### src/rtl/output_capture_pkg.sv
// Shared definitions for the CPU output capture block: default sizes and
// the channel encodings used on out_select / rd_sel.
package output_capture_pkg;
  localparam int WIDTH_DEF = 12;
  localparam int DEPTH_DEF = 16;
  localparam logic CH_OUT1 = 1'b0;
  localparam logic CH_OUT2 = 1'b1;
endpackage

### src/rtl/output_capture_fifo.sv
// Single-clock FIFO for one output channel. The read word is registered, and
// the storage array has no reset so it can map onto distributed RAM.
module out_fifo #(
  parameter int DEPTH = 16,
  parameter int WIDTH = 12
) (
  input  logic                     clk,
  input  logic                     reset,
  input  logic                     clr,
  input  logic                     push,
  input  logic                     pop,
  input  logic [WIDTH-1:0]         din,
  output logic [WIDTH-1:0]         dout,
  output logic [$clog2(DEPTH):0]   count,
  output logic                     full,
  output logic                     empty
);
  localparam int AW = $clog2(DEPTH);

  logic [WIDTH-1:0] mem [DEPTH];
  logic [AW-1:0]    wr_ptr;
  logic [AW-1:0]    rd_ptr;
  logic             do_push;
  logic             do_pop;

  assign full    = (count == (AW+1)'(DEPTH));
  assign empty   = (count == '0);
  assign do_pop  = pop & ~clr & ~empty;
  // A push into a full FIFO is only legal when a pop frees the slot that cycle.
  assign do_push = push & ~clr & (~full | do_pop);

  always_ff @(posedge clk) begin
    if (do_push) mem[wr_ptr] <= din;
  end

  // Pointers wrap naturally because DEPTH is a power of two.
  always_ff @(posedge clk or negedge reset) begin
    if (!reset) begin
      wr_ptr <= '0;
      rd_ptr <= '0;
      count  <= '0;
      dout   <= '0;
    end else if (clr) begin
      wr_ptr <= '0;
      rd_ptr <= '0;
      count  <= '0;
    end else begin
      if (do_push) wr_ptr <= wr_ptr + 1'b1;
      if (do_pop) begin
        rd_ptr <= rd_ptr + 1'b1;
        dout   <= mem[rd_ptr];
      end
      case ({do_push, do_pop})
        2'b10:   count <= count + 1'b1;
        2'b01:   count <= count - 1'b1;
        default: count <= count;
      endcase
    end
  end
endmodule

### src/rtl/output_capture.sv
// Captures one CPU OUT word per CPU step into one of two channel FIFOs and
// lets a host drain them; tracks sticky overflow and the last word per channel.
module output_capture
  import output_capture_pkg::*;
#(
  parameter int DEPTH = DEPTH_DEF,
  parameter int WIDTH = WIDTH_DEF
) (
  input  logic                   clk,
  input  logic                   reset,
  input  logic [WIDTH-1:0]       out_data,
  input  logic                   out_valid,
  input  logic                   out_select,
  input  logic                   step,
  input  logic                   clr,
  input  logic                   rd_en,
  input  logic                   rd_sel,
  output logic [WIDTH-1:0]       rd_data,
  output logic                   rd_valid,
  output logic [$clog2(DEPTH):0] count1,
  output logic [$clog2(DEPTH):0] count2,
  output logic [1:0]             ovf,
  output logic [WIDTH-1:0]       last1,
  output logic [WIDTH-1:0]       last2
);
  logic             cap;
  logic             cap1, cap2;
  logic             rd1, rd2;
  logic             full1, full2;
  logic             empty1, empty2;
  logic [WIDTH-1:0] dout1, dout2;
  logic             rd_ch;

  // step is a single-clk pulse, so a level out_valid yields one word per step.
  assign cap  = out_valid & step;
  assign cap1 = cap & (out_select == CH_OUT1);
  assign cap2 = cap & (out_select == CH_OUT2);
  assign rd1  = rd_en & (rd_sel == CH_OUT1) & ~empty1;
  assign rd2  = rd_en & (rd_sel == CH_OUT2) & ~empty2;

  out_fifo #(.DEPTH(DEPTH), .WIDTH(WIDTH)) u_fifo1 (
    .clk(clk), .reset(reset), .clr(clr),
    .push(cap1), .pop(rd1), .din(out_data),
    .dout(dout1), .count(count1), .full(full1), .empty(empty1)
  );

  out_fifo #(.DEPTH(DEPTH), .WIDTH(WIDTH)) u_fifo2 (
    .clk(clk), .reset(reset), .clr(clr),
    .push(cap2), .pop(rd2), .din(out_data),
    .dout(dout2), .count(count2), .full(full2), .empty(empty2)
  );

  // Each FIFO holds its own last popped word; rd_ch remembers which one is current.
  assign rd_data = (rd_ch == CH_OUT2) ? dout2 : dout1;

  always_ff @(posedge clk or negedge reset) begin
    if (!reset) begin
      rd_valid <= 1'b0;
      rd_ch    <= CH_OUT1;
      ovf      <= 2'b00;
      last1    <= '0;
      last2    <= '0;
    end else if (clr) begin
      rd_valid <= 1'b0;
      ovf      <= 2'b00;
      last1    <= '0;
      last2    <= '0;
    end else begin
      rd_valid <= rd1 | rd2;
      if (rd1)      rd_ch <= CH_OUT1;
      else if (rd2) rd_ch <= CH_OUT2;
      if (cap1 & full1 & ~rd1) ovf[0] <= 1'b1;
      if (cap2 & full2 & ~rd2) ovf[1] <= 1'b1;
      if (cap1) last1 <= out_data;
      if (cap2) last2 <= out_data;
    end
  end
endmodule

### config.mk
export PLATFORM = asap7
export DESIGN_NAME = output_capture
export DESIGN_NICKNAME = d
export VERILOG_FILES = /design/src/rtl/output_capture_pkg.sv /design/src/rtl/output_capture_fifo.sv /design/src/rtl/output_capture.sv
export SDC_FILE = /design/constraint.sdc
export NUM_CORES = 1
export LEC_CHECK = 0
export BUFFER_PORTS_ARGS = -buffer_cell BUFx2_ASAP7_75t_R
export CORE_UTILIZATION = 30
export CORNER = TC
export CTS_CLUSTER_DIAMETER = 40
export CTS_CLUSTER_SIZE = 8
export DETAILED_ROUTE_END_ITERATION = 12
export GPL_TIMING_DRIVEN = 0
export SLEW_MARGIN = 20
export SYNTH_ARGS = -nofsm -noshare
export SYNTH_HDL_FRONTEND = slang
export SYNTH_SLANG_ARGS = --single-unit
export TNS_END_PERCENT = 30
### constraint.sdc
# times in ps, capacitances in fF
create_clock -name clk -period 400 [get_ports clk]
set_clock_uncertainty 15 [all_clocks]
set_input_delay 60 -clock clk [delete_from_list [all_inputs] [get_ports clk]]
set_output_delay 60 -clock clk [all_outputs]
set_load 10 [all_outputs]
# ---- Word-level counts from Yosys, hierarchy flattened
# Memories as Yosys holds them, arrays and structs flattened. A register that Yosys moved wholly into a read port is not among the register bits.
# Cells that the tools add are included.
dict set report word_totals {
  reg_bits 54
  ram_bits 384
  in_bits 20
  output_inout_bits 49
  n_memories 2
}
# memory depth width read_ports rd_ports_with_merged_regs write_ports line_no
set mem_list {}
lappend mem_list {u_fifo1.mem 16 12 1 1 1 output_capture_fifo.sv:20} ;# logic [WIDTH-1:0] mem [DEPTH];
lappend mem_list {u_fifo2.mem 16 12 1 1 1 output_capture_fifo.sv:20}
dict set report classes {
  add_sub_neg 8
  eq_ne 6
  n_mux 27
  n_bitwise 31
  n_reduce_logical 18
}
# op count
set op_table {}
lappend op_table {{two-way mux 12 bit} 5}
lappend op_table {{two-way mux 4 bit} 8}
lappend op_table {{case mux 5 bit (2 select lines)} 2}
lappend op_table {{AND 1 bit} 19}
lappend op_table {{nonzero test 2 bit} 9}
lappend op_table {{adder 4 x 1 -> 4 bit (second input constant)} 4}
lappend op_table {{adder 5 x 1 -> 5 bit (second input constant)} 2}
lappend op_table {{equality test 5 bit (second input constant)} 2}
lappend op_table {{zero test 5 bit} 2}
lappend op_table {{two-way mux 5 bit} 2}
lappend op_table {{subtractor 5 x 1 -> 5 bit (second input constant)} 2}
lappend op_table {{two-way mux 1 bit} 9}
lappend op_table {{inverter 1 bit} 9}
lappend op_table {{AND reduction 2 bit} 3}
lappend op_table {{nonzero test 3 bit} 2}
lappend op_table {{equality test 2 x 1 -> 1 bit (second input constant)} 2}
lappend op_table {{equality test 2 bit (second input constant)} 2}
lappend op_table {{bitwise OR 1 bit} 3}
lappend op_table {{zero test 1 bit} 2}
lappend op_table {{two-way mux 2 bit} 1}

# ---- Logic depth before layout (Yosys ltp)
# Gate-level depths: netlist of the first run.
dict set report depth {
  word_depth 10
  ltp_mapped 10
  mapped_depth_nobuf 9
}

# ---- Hierarchy
# A second synthesis of the first run with hierarchy kept.
dict set report hier_totals {
  hier_cells 2431
  hier_area_um2 322.510
}
# module instances cells_each area_per_inst_um2 seq_area_each_um2
set modules_own_cells {}
lappend modules_own_cells {{out_fifo (u_fifo1)} 1 1164 151.253 65.464}
lappend modules_own_cells {{out_fifo (u_fifo2)} 1 1082 147.083 65.464}
lappend modules_own_cells {output_capture 1 185 24.174 10.614}

# ---- Least setup slack after synthesis of the first run
# No wires, ideal clock.
dict set report synth_timing {
  path_type {input port to flip-flop}
  startpoint {in out_select}
  endpoint {reg u_fifo2.count[3]}
  t_arrival_ps 359.4
  required_time_ps 364.5
  path_slack_ps 5.2
  cell_stages 10
  n_path_buf 1
  path_cell_list {BUFx6f NAND3x1 AND4x1 OA21x2 FAx1 INVx1 FAx1 XNOR2x2 AND4x1 AO21x1}
}
dict set report synth_via {
  elab_chain_cells 6
  elab_cells_between_ends 8
}
# element line_no
set synth_lines {}
lappend synth_lines {{start: declaration} output_capture.sv:13} ;# input logic out_select,
lappend synth_lines {{AND 1 bit (*)} output_capture.sv:37} ;# assign cap2 = cap & (out_select == CH_OUT2);
lappend synth_lines {{AND 1 bit (*) (2 in series)} output_capture_fifo.sv:30} ;# assign do_push = push & ~clr & (~full | do_pop);
lappend synth_lines {{equality test 2 x 1 -> 1 bit / equality test 2 bit (equally long branches)} output_capture_fifo.sv:53} ;# case ({do_push, do_pop})
lappend synth_lines {{case mux 5 bit (2 select lines)} output_capture_fifo.sv:53}
lappend synth_lines {{two-way mux 5 bit} output_capture_fifo.sv:43} ;# end else if (clr) begin
lappend synth_lines {{end signal: assignment} output_capture_fifo.sv:54} ;# 2'b10: count <= count + 1'b1;
lappend synth_lines {{end signal: assignment} output_capture_fifo.sv:55} ;# 2'b01: count <= count - 1'b1;
lappend synth_lines {{end signal: assignment} output_capture_fifo.sv:56} ;# default: count <= count;
lappend synth_lines {{end: declaration} output_capture_fifo.sv:14} ;# output logic [$clog2(DEPTH):0] count,
# Mark *: on every way between the ends. The rest lies on a longest branch, timed or not.
# A chain may end at the register's enable or synchronous reset.

# ---- Final worst setup path of the first run
dict set report layout_timing {
  startpoint {reg u_fifo1.count[0]}
  endpoint {mem u_fifo1.mem[6][10]}
}
dict set report layout_via {
  elab_chain_cells 9
  elab_cells_between_ends 11
}
# element line_no
set layout_lines {}
lappend layout_lines {{start: declaration} output_capture_fifo.sv:14}
lappend layout_lines {{start signal: assignment} output_capture_fifo.sv:54}
lappend layout_lines {{start signal: assignment} output_capture_fifo.sv:55}
lappend layout_lines {{start signal: assignment} output_capture_fifo.sv:56}
lappend layout_lines {{zero test 5 bit} output_capture_fifo.sv:27} ;# assign empty = (count == '0);
lappend layout_lines {{inverter 1 bit} {output_capture_fifo.sv:28, output_capture.sv:38}}
lappend layout_lines {{AND 1 bit} output_capture.sv:38} ;# assign rd1 = rd_en & (rd_sel == CH_OUT1) & ~empty1;
lappend layout_lines {{AND 1 bit (2 in series)} output_capture_fifo.sv:28} ;# assign do_pop = pop & ~clr & ~empty;
lappend layout_lines {{bitwise OR 1 bit (*)} output_capture_fifo.sv:30}
lappend layout_lines {{AND 1 bit (*)} output_capture_fifo.sv:30}
lappend layout_lines {{two-way mux 1 bit (*)} output_capture_fifo.sv:33} ;# if (do_push) mem[wr_ptr] <= din;
lappend layout_lines {{two-way mux 1 bit (implied by the code) (*)} output_capture_fifo.sv:33}
lappend layout_lines {{end: declaration} output_capture_fifo.sv:20}
# Marked as above.

==> results of run 1 <==
## power by group through the flow
stage	combinational (uW)	clock (uW)	sequential, uW
final	962	1810	1570
after global routing	995	1870	1570
after CTS	955	1820	1570
after detailed placement	939	0	1600
after global placement	935	0	1600
after floorplan	743	0	1590
## metal layers
layer | vias to the layer above | track usage (%) | share of wire (%)
M7 | - | 0 | 0
M6 | 0 | 0 | 0
M5 | 0 | 1.66 | 2.4
M4 | 177 | 2.02 | 9.0
M3 | 1372 | 16.3 | 45
M2 | 13443 | 22.1 | 43
M1 | 8700 | - | -
## metrics by stage
step	worst slack (ps)	total power (uW)	setup TNS, ps
6_report	8.89	4340	0
5_1_grt	1.23	4440	0
4_1_cts	4.60	4340	0
3_5_place_dp	-15.4	2530	-39.3
3_3_place_gp	-11.1	2530	-25.4
2_1_floorplan	5.18	2330	0
## cells in the final DEF, fill, tap and decap left out, drive strengths merged
cell type	instances
NAND2	557
BUF	424
OA21	417
DFFHQN	384
INV	205
OA211	171
OR3	141
DFFASRHQN	78
TIEHI	78
AND2	67
AO21	60
AND4	55
OAI21	35
NOR2	34
OR4	16
AND3	14
AOI21	13
OR2	10
XNOR2	6
FA	4
OR5	3
AND5	2
AOI211	1
OAI22	1
NAND3	1
XOR2	1
NOR3	1
## worst min-delay path by stage
stage                startpoint           endpoint  slack, ps  depth (start not counted)
2_1_floorplan             reset           last1[0]         24                          0
3_3_place_gp   u_fifo2.count[1]   u_fifo2.count[1]         47                          1
3_5_place_dp   u_fifo2.count[1]   u_fifo2.count[1]         46                          1
4_1_cts             out_data[5]  u_fifo1.mem[9][5]          3                          3
5_1_grt             out_data[5]  u_fifo1.mem[9][5]          6                          3
6_report            out_data[5]  u_fifo1.mem[9][5]          8                          3
## flip-flops by register name, indices dropped and copies added, names as in the netlist
register and count:
u_fifo1.mem 192, u_fifo2.mem 192, last1 12, last2 12, u_fifo1.dout 12, u_fifo2.dout 12, u_fifo1.count 5, u_fifo2.count 5
u_fifo1.rd_ptr 4, u_fifo1.wr_ptr 4, u_fifo2.rd_ptr 4, u_fifo2.wr_ptr 4, ovf 2, rd_ch 1, rd_valid 1
## cell families (layout without fill, tap and decap cells)
family	count (synthesis)	after routing
simple gates	901	901
compound gates	698	698
flops	462	462
buf+inv	441	629
xor+xnor	7	7
fa+ha+maj	4	4
other cells	1	78
## area by class of cell
class | count | area (um^2) | area share [%]
Timing Repair Buffer | 92 | 7.30 | 1.98
Tie cell | 78 | 3.41 | 0.924
Clock inverter | 1 | 0.146 | 0.0395
Multi-Input combinational cell | 1610 | 156 | 42.2
Clock buffer | 95 | 23.3 | 6.30
Tap cell | 303 | 8.84 | 2.39
Buffer | 237 | 19.9 | 5.38
Sequential cell | 462 | 142 | 38.3
Inverter | 204 | 8.97 | 2.43
## critical path, stage by stage, from the launching register on
cell and delay (ps):
DFFASRHQNx1 70, AND4x2 29, OA211x2 38, OR4x2 57, BUFx6f 28, OR3x1 32
BUFx3 27, BUFx4f 31, NAND2x1 15, OA21x2 23
## what timing repair did
item                       4_1_cts  5_1_grt
gates resized for setup          2        1
setup buffers                    4        2
hold buffers                    18        0
setup endpoints to repair        9        3
hold endpoints to repair        66        0
gates cloned                     0        0
pin swaps                        0        2
==> results.sh, run 1 <==
export IMPL_status="completed"
export IMPL_cts_tree="done"
export IMPL_portBuffers=66
export IMPL_dpl_hpwl_um=6370
export IMPL_synth_fa_ha_area_share_pct=0.250
export IMPL_synth_top_cells_by_count="NAND2x1, OA21x2, DFFHQNx1"
export IMPL_pin_count=69
export IMPL_path_class="register to register"
export IMPL_critPathRequiredTime_ps=464
export IMPL_cp_startpoint="u_fifo1.count[0]"
export IMPL_final_area_um2=369
export IMPL_synthToLayoutAreaGrowth_pct=13.2
export IMPL_synth_xor_area_share_pct=0.344
export IMPL_worstReg2RegStart="u_fifo1.count[0]"
export IMPL_fin_crit_sh_pct=97.8
export IMPL_wl_m3_um=4080
export IMPL_drive_gt1_share_pct=39.7
export IMPL_yosys_top_cells_area="DFFHQNx1, NAND2x1, OA21x2"
export IMPL_yosysTopAreaCell="DFFHQNx1"
export IMPL_fp_row_count=121
export IMPL_worstHoldPathType="input port to register"
export IMPL_placed_cell_area_um2=344
export IMPL_dr_pass1_iters=4
export IMPL_worstRegToRegCells=9
export IMPL_cts_max_path_buffers=3
export IMPL_syn_inst=2514
export IMPL_die_y_um=35.0
export IMPL_gp_congestion=0.585
export IMPL_fin_nets=2776
export IMPL_reg2reg_slack_ps=9
export IMPL_insertedDiodeCount=0
export IMPL_cp_max_fo=10
export IMPL_worstPathArrival_ps=455
export IMPL_synth_compound_area_share_pct=22.6
export IMPL_relSlewSlack_pct=59.4
export IMPL_drtIter0Drc=491
export IMPL_wirelength_m2_um=3870
export IMPL_fill_cells=5031
export IMPL_whs_ps=8.31
export IMPL_postLayoutCoreUtil_pct=34.3
export IMPL_endpoint="u_fifo1.mem[6][10]"
export IMPL_dr_wl_m4_um=806
export IMPL_sw_frac_of_total_pct=29.7
export IMPL_slew_violations=0
export IMPL_p_sw_uw=1290
export IMPL_fmax_mhz=2560
export IMPL_drc=0
export IMPL_leakage_uw=0.372
export IMPL_p_seq_share_pct=36.1
export IMPL_dominantRegCellSynth="DFFHQNx1"
export IMPL_layout_cells_non_filler=3082
export IMPL_yosys_area_top_type_share_pct=34.3
export IMPL_maxCapViolCount=0
export IMPL_finalCriticalPeriod_ps=391
export IMPL_end_kind="register"
export IMPL_core_mm2=0.00108
export IMPL_cts_root_buffer="BUFx8"
export IMPL_p_clk_share_pct=41.7
export IMPL_wire_per_inst_um=2.91
export IMPL_ys_types=37
export IMPL_intPower_uw=3050
export IMPL_grt_remaining_overflow=0
export IMPL_hold_violations=0
export IMPL_htreeDepth=3
export IMPL_die_w_um=35.0
export IMPL_grt_pass1_wl_um=12800
export IMPL_start_kind="register"
export IMPL_comb_power_share_pct=22.2
export IMPL_dp_cells=2962
export IMPL_yosys_warnings=1
export IMPL_yosysSeqAreaShare_pct=43.4
export IMPL_clk_pin_slew_ps=11
export IMPL_synth_simple_gate_area_share_pct=24.6
export IMPL_yosysMostFrequentCell="NAND2x1"
export IMPL_netlist_area_um2=326
export IMPL_viasPerCell=7.69
export IMPL_setup_viol=0
export IMPL_tightest_slew_ps=130
export IMPL_power_density_mw_per_mm2=11700
export IMPL_synth_comb_area_leader="simple AND/OR/NAND/NOR gates"
export IMPL_totalWireLength_um=8970
export IMPL_cts_sinks=462
export IMPL_max_vdd_ir_drop_mv=3.63
export IMPL_timing_rr_end="u_fifo1.mem[6][10]"
export IMPL_worstSkewPairLatency_ps=98
export IMPL_rsz0062_at_grt="false"
export IMPL_grt_max_degree=31
export IMPL_grt_pass1_vias=20401
export IMPL_ant_nets=0
export IMPL_syn_area_per_cell_um2=0.130
export IMPL_via_count=23692
export IMPL_ys_seq_elements=462
export IMPL_die_area_mm2=0.00122
export IMPL_cts_made_buffers=67
export IMPL_synth_async_reset_ratio_pct=16.9
export IMPL_grt_use_total_pct=8.59
export IMPL_start_util_pct=30.3
(Power assumes the default switching activity.)
==> inputs of run 2 (changes only) <==
--- a/config.mk
+++ b/config.mk
@@ -5,6 +5,7 @@
 export SDC_FILE = /design/constraint.sdc
 export NUM_CORES = 1
 export LEC_CHECK = 0
+export ABC_AREA = 1
 export BUFFER_PORTS_ARGS = -buffer_cell BUFx2_ASAP7_75t_R
 export CORE_UTILIZATION = 30
 export CORNER = TC
==> results.sh, run 2 <==
export IMPL_gr_usage_m3_pct=20.1
export IMPL_worstHoldPathType="input port to register"
export IMPL_netlist_area_um2=353
export IMPL_dpl_hpwl_um=7670
export IMPL_slowest_stage="DFFASRHQNx1"
export IMPL_max_vdd_ir_drop_mv=4.07
export IMPL_gp_congestion=0.609
export IMPL_ant_nets=0
export IMPL_htreeDepth=3
export IMPL_grtUsagem2_pct=21.5
export IMPL_yosys_warnings=1
export IMPL_final_cell_mix="OAI21x1, DFFHQNx1, INVx1"
export IMPL_fin_setup_tns_ps=0
export IMPL_insertedDiodeCount=0
export IMPL_yosys_area_top_type_share_pct=31.7
export IMPL_yosys_top_cells_area="DFFHQNx1, OAI21x1, DFFASRHQNx1"
export IMPL_postLayoutCoreUtil_pct=34.0
export IMPL_grt_util_m4_pct=2.41
export IMPL_yosysTopAreaCell="DFFHQNx1"
export IMPL_pin_count=69
export IMPL_die_w_um=36.3
export IMPL_grt_remaining_overflow=0
export IMPL_busiest_layer="M2"
export IMPL_cts_root_buffer="BUFx8"
export IMPL_grt_pass1_vias=22036
export IMPL_die_area_mm2=0.00132
export IMPL_grt_pass1_wl_um=14600
export IMPL_power_density_mw_per_mm2=11500
export IMPL_fill_cells=5576
export IMPL_start_kind="register"
export IMPL_fin_crit_sh_pct=96.7
export IMPL_ys_types=34
export IMPL_leakage_uw=0.382
export IMPL_syn_inst=2724
export IMPL_grt_max_degree=29
export IMPL_syn_area_per_cell_um2=0.130
export IMPL_yosysSeqAreaShare_pct=40.1
export IMPL_hold_violations=0
export IMPL_finalCriticalPeriod_ps=387
export IMPL_end_kind="register"
export IMPL_maxCapViolCount=0
export IMPL_wire_per_inst_um=3.19
export IMPL_setup_viol=0
export IMPL_multi_input_area_um2=174
export IMPL_fp_row_count=126
export IMPL_cts_max_path_buffers=3
export IMPL_fin_nets=2987
export IMPL_rsz0062_at_grt="false"
export IMPL_synth_top_cells_by_count="OAI21x1, DFFHQNx1, INVx1"
export IMPL_tightest_slew_ps=128
export IMPL_grt_use_total_pct=9.46
export IMPL_path_class="register to register"
export IMPL_drtIter0Drc=455
export IMPL_worstPathArrival_ps=450
export IMPL_portBuffers=67
export IMPL_critPathRequiredTime_ps=464
export IMPL_die_y_um=36.3
export IMPL_via_count=25768
export IMPL_drc=0
export IMPL_yosysMostFrequentCell="OAI21x1"
export IMPL_synth_async_reset_ratio_pct=16.9
export IMPL_top_regs="u_fifo1.mem: 192 flops, u_fifo2.mem: 192 flops"
export IMPL_fmax_mhz=2590
export IMPL_dr_pass1_iters=4
export IMPL_cts_made_buffers=67
export IMPL_final_common_cell="OAI21x1"
export IMPL_clk_pin_slew_ps=11
export IMPL_cp_max_fo=4
export IMPL_crit_chain="NAND2x2 -> NOR2x2 -> AOI21x1 -> NAND2x1 -> INVx2 -> FAx1 -> INVx1 -> FAx1 -> XOR2x2 -> XOR2x2 -> OAI22x1"
export IMPL_slowest_delay_ps=77
export IMPL_cts_tree="done"
export IMPL_start_util_pct=30.3
export IMPL_totalWireLength_um=10500
export IMPL_viasPerCell=7.80
export IMPL_synthToLayoutAreaGrowth_pct=12.3
export IMPL_core_mm2=0.00117
export IMPL_slew_violations=0
export IMPL_layout_area_seq_um2=142
export IMPL_status="completed"
export IMPL_worstSkewPairLatency_ps=101
export IMPL_cts_sinks=462
export IMPL_ys_seq_elements=462
export IMPL_drive_gt1_share_pct=22.3
export IMPL_relSlewSlack_pct=60.2
export IMPL_dominantRegCellSynth="DFFHQNx1"
run 2: cells by family (layout without fill, tap and decap cells):
kind of cell | Yosys count | after routing | share of synthesized area, %
AO/OA/AOI/OAI | 1229 | 1229 | 38.0
XOR/XNOR | 8 | 8 | 0.363
adder cells (fa/ha/maj) | 4 | 4 | 0.231
buffers and inverters | 626 | 813 | 10.8
flip-flops | 462 | 462 | 40.1
other | 1 | 78 | 0.0124
AND/OR/NAND/NOR | 394 | 394 | 10.6
run 2: timing repair:
action                                  4_1_cts  5_1_grt
hold buffers                                 19        0
hold endpoints to repair                     77        0
gates resized for setup                       0        0
pin swaps                                     1        2
setup buffers                                 1        4
endpoints found under the setup margin        3        3
run 2: routing by layer:
| layer | vias up | wire (um) | share of wire, % |
|---|---|---|---|
| M1 | 9327 | - | - |
| M2 | 14779 | 4010 | 38 |
| M3 | 1418 | 5330 | 51 |
| M4 | 232 | 911 | 8.7 |
| M5 | 8 | 249 | 2.4 |
| M6 | 4 | 4 | 0.038 |
| M7 | - | 16 | 0.15 |
run 2: through the flow:
step	hold slack [ps]	instances	cell area [um^2]	worst slack, ps	total power (uW)
2_1_floorplan	23.8	2801	357	-2.12	2540
3_3_place_gp	36.2	3184	371	-24.1	2780
3_5_place_dp	36.5	3186	372	-24.3	2780
4_1_cts	0.577	3300	397	-13.1	4580
5_1_grt	4.56	3304	397	0.515	4680
6_report	9.96	3304	397	13.3	4570
run 2: final timing paths:
kind,depth (start not counted),endpoint,startpoint,slack [ps]
setup reg to reg,11,u_fifo1.count[3],u_fifo1.count[2],13
min in group asynchronous,6,last1[4],reset,21
max in group asynchronous,7,u_fifo2.dout[1],reset,282
setup / recovery,11,u_fifo1.count[3],u_fifo1.count[2],13
hold / removal,3,u_fifo1.mem[8][1],out_data[1],10
hold reg to reg,1,u_fifo1.mem[15][4],u_fifo1.mem[15][4],37
run 2: report_power, final:
| group | switching (uW) | total (uW) | internal [uW] | leakage, uW |
|---|---|---|---|---|
| clock network | 647 | 1800 | 1160 | 0.0355 |
| registers | 75.2 | 1550 | 1480 | 0.0963 |
| logic | 764 | 1210 | 449 | 0.250 |
| total | 1490 | 4570 | 3080 | 0.382 |
run 2: area by class of cell:
cell class | count | share of cell area, %
flip-flops and latches | 462 | 35.7
tie cells | 78 | 0.860
repair buffers | 93 | 1.86
clock buffers | 89 | 5.62
clock inverters | 5 | 0.301
inverters | 385 | 4.30
well taps | 316 | 2.32
plain buffers | 241 | 5.30
multi-input cells | 1635 | 43.8
run 2: critical path, delay by kind of cell (launching register included):
| family | cells | cell delay, ps |
|---|---|---|
| fa+ha+maj | 2 | 47 |
| xor+xnor | 2 | 67 |
| compound gates | 2 | 36 |
| buf+inv | 2 | 46 |
| simple gates | 3 | 73 |
| flops | 1 | 77 |
==> inputs of run 3 (changes only) <==
--- a/config.mk
+++ b/config.mk
@@ -9,10 +9,13 @@
 export BUFFER_PORTS_ARGS = -buffer_cell BUFx2_ASAP7_75t_R
 export CORE_UTILIZATION = 30
 export CORNER = TC
+export CTS_BUF_LIST = BUFx8_ASAP7_75t_R
 export CTS_CLUSTER_DIAMETER = 40
 export CTS_CLUSTER_SIZE = 8
 export DETAILED_ROUTE_END_ITERATION = 12
 export GPL_TIMING_DRIVEN = 0
+export MAX_ROUTING_LAYER = M5
+export PLACE_DENSITY = 0.53
 export SLEW_MARGIN = 20
 export SYNTH_ARGS = -nofsm -noshare
 export SYNTH_HDL_FRONTEND = slang
==> results.sh, run 3 (synthesis gave the netlist of run 2 again) <==
export IMPL_status="completed"
export IMPL_cts_sinks=462
export IMPL_drtIter0Drc=519
export IMPL_pin_count=69
export IMPL_slowest_delay_ps=84
export IMPL_worstSkewPairLatency_ps=92
export IMPL_worstHoldStart="out_data[4]"
export IMPL_max_vdd_ir_drop_mv=2.85
export IMPL_critPathRequiredTime_ps=458
export IMPL_fin_nets=2977
export IMPL_maxCapViolCount=0
export IMPL_grt_use_total_pct=13.0
export IMPL_portBuffers=67
export IMPL_start_kind="register"
export IMPL_min_to="u_fifo1.mem[8][4]"
export IMPL_reg2reg_slack_ps=15
export IMPL_fill_cells=5668
export IMPL_cp_max_fo=5
export IMPL_layout_cells_non_filler=3297
export IMPL_grt_pass1_vias=21999
export IMPL_totalWireLength_um=11100
export IMPL_fmax_mhz=2600
export IMPL_htreeDepth=3
export IMPL_dpl_hpwl_um=8020
export IMPL_slowest_stage="DFFASRHQNx1"
export IMPL_drive_gt1_share_pct=21.3
export IMPL_via_count=25560
export IMPL_crit_chain="NAND2x2 -> NOR2x2 -> AOI21x1 -> NAND2x1 -> INVx2 -> FAx1 -> INVx1 -> FAx1 -> XOR2x2 -> XOR2x2 -> OAI22x1"
export IMPL_cp_startpoint="u_fifo2.count[3]"
export IMPL_drc=0
export IMPL_cts_root_buffer="BUFx8"
export IMPL_insertedDiodeCount=0
export IMPL_path_class="register to register"
export IMPL_final_common_cell="OAI21x1"
export IMPL_leakage_uw=0.364
export IMPL_cp_depth=11
export IMPL_ant_nets=0
export IMPL_path_delay_family="flip-flops"
export IMPL_die_area_mm2=0.00132
export IMPL_cts_made_buffers=67
export IMPL_synthToLayoutAreaGrowth_pct=9.33
export IMPL_wl_m3_um=5640
export IMPL_worstReg2RegStart="u_fifo2.count[3]"
export IMPL_dr_pass1_iters=4
export IMPL_whs_ps=8.01
export IMPL_power_density_mw_per_mm2=10100
export IMPL_finalCriticalPeriod_ps=385
export IMPL_slew_violations=0
export IMPL_cts_tree="done"
export IMPL_clk_pin_slew_ps=16
export IMPL_dp_cells=3186
export IMPL_setup_viol=0
export IMPL_grt_remaining_overflow=0
export IMPL_cts_repair_resized=0
export IMPL_start_util_pct=30.3
export IMPL_core_mm2=0.00117
export IMPL_grt_pass1_wl_um=15300
export IMPL_fp_row_count=126
export IMPL_top_regs="u_fifo1.mem: 192 flops, u_fifo2.mem: 192 flops"
export IMPL_wirelength_m2_um=4440
export IMPL_viasPerCell=7.75
export IMPL_cts_max_path_buffers=3
export IMPL_fin_crit_sh_pct=96.3
export IMPL_gp_congestion=0.706
export IMPL_grt_max_degree=33
export IMPL_hold_violations=0
export IMPL_worstRegToRegCells=11
export IMPL_worstHoldPathType="input port to register"
export IMPL_final_cell_mix="OAI21x1, INVx1, DFFHQNx1"
export IMPL_path_buf_inv=2
export IMPL_tightest_slew_ps=127
export IMPL_rsz0062_at_grt="true"
export IMPL_dr_wl_m4_um=745
export IMPL_die_w_um=36.3
export IMPL_holdPathStages=3
export IMPL_worstPathArrival_ps=443
export IMPL_timing_rr_end="u_fifo2.count[3]"
export IMPL_die_y_um=36.3
export IMPL_end_kind="register"
export IMPL_wire_per_inst_um=3.36
export IMPL_relSlewSlack_pct=60.4
==> run 3: cell types whose count changed in the layout (fill, tap and decap cells not counted) <==
cell | before | now
BUFx8 | 9 | 72
BUFx16f | 62 | 2
BUFx2 | 257 | 228
INVx1 | 374 | 398
INVx8 | 3 | 0
CKINVDCx11 | 2 | 0
BUFx4f | 9 | 8
INVx3 | 3 | 4
==> run 3: how the worst max path moves through the flow <==
stage | end | slack [ps]
4_1_cts | u_fifo1.count[4] | -14
3_3_place_gp | u_fifo2.count[3] | -25
5_1_grt | u_fifo2.count[3] | -6
6_report | u_fifo2.count[3] | 15
3_5_place_dp | u_fifo2.count[3] | -27
2_1_floorplan | u_fifo2.count[3] | -2
==> run 3: metal layers <==
| metal | up-vias | share of wire [%] | global-route usage, % |
|---|---|---|---|
| M7 | - | 0 | - |
| M6 | 0 | 0 | - |
| M3 | 1167 | 51 | 21.2 |
| M1 | 9310 | - | - |
| M5 | 0 | 2.3 | 1.71 |
| M2 | 14862 | 40 | 23.0 |
| M4 | 221 | 6.7 | 2.22 |
==> run 3: final cells by class <==
type	count	area [um^2]	share of cell area [%]
multi-input cells	1635	174	45.0
flip-flops and latches	462	142	36.6
plain buffers	241	21.0	5.44
inverters	385	17.1	4.42
clock buffers	72	12.6	3.26
well taps	316	9.21	2.39
repair buffers	83	6.63	1.72
tie cells	78	3.41	0.883
clock inverters	25	1.12	0.291
==> run 3: worst register-to-register path: stages (launching register included) <==
cell and delay [ps]:
DFFASRHQNx1 84, NAND2x2 31, NOR2x2 21, AOI21x1 20
NAND2x1 21, INVx2 21, FAx1 25, INVx1 25
FAx1 24, XOR2x2 38, XOR2x2 28, OAI22x1 12
==> run 3: stage by stage <==
stage	TNS [ps]	total power (uW)	area [um^2]	setup WS, ps	util, %
3_3_place_gp	-54.6	2790	371	-24.9	31.8
6_report	0	3900	386	15.0	33.1
3_5_place_dp	-63.5	2790	372	-27.2	31.8
4_1_cts	-27.8	3910	386	-14.0	33.1
5_1_grt	-6.00	4020	386	-5.93	33.1
2_1_floorplan	-2.12	2540	357	-2.12	-
==> run 3: where the power goes <==
part           switching, uW  total [uW]  internal (uW)
clock                    521        1140            618
combinational            769        1220            448
sequential              76.2        1550           1470
==> run 3: what timing repair did <==
action	in CTS	in global routing
endpoints found under the hold margin	76	0
pin swaps	1	2
hold buffers	9	0
setup buffers	1	4
endpoints found under the setup margin	5	3
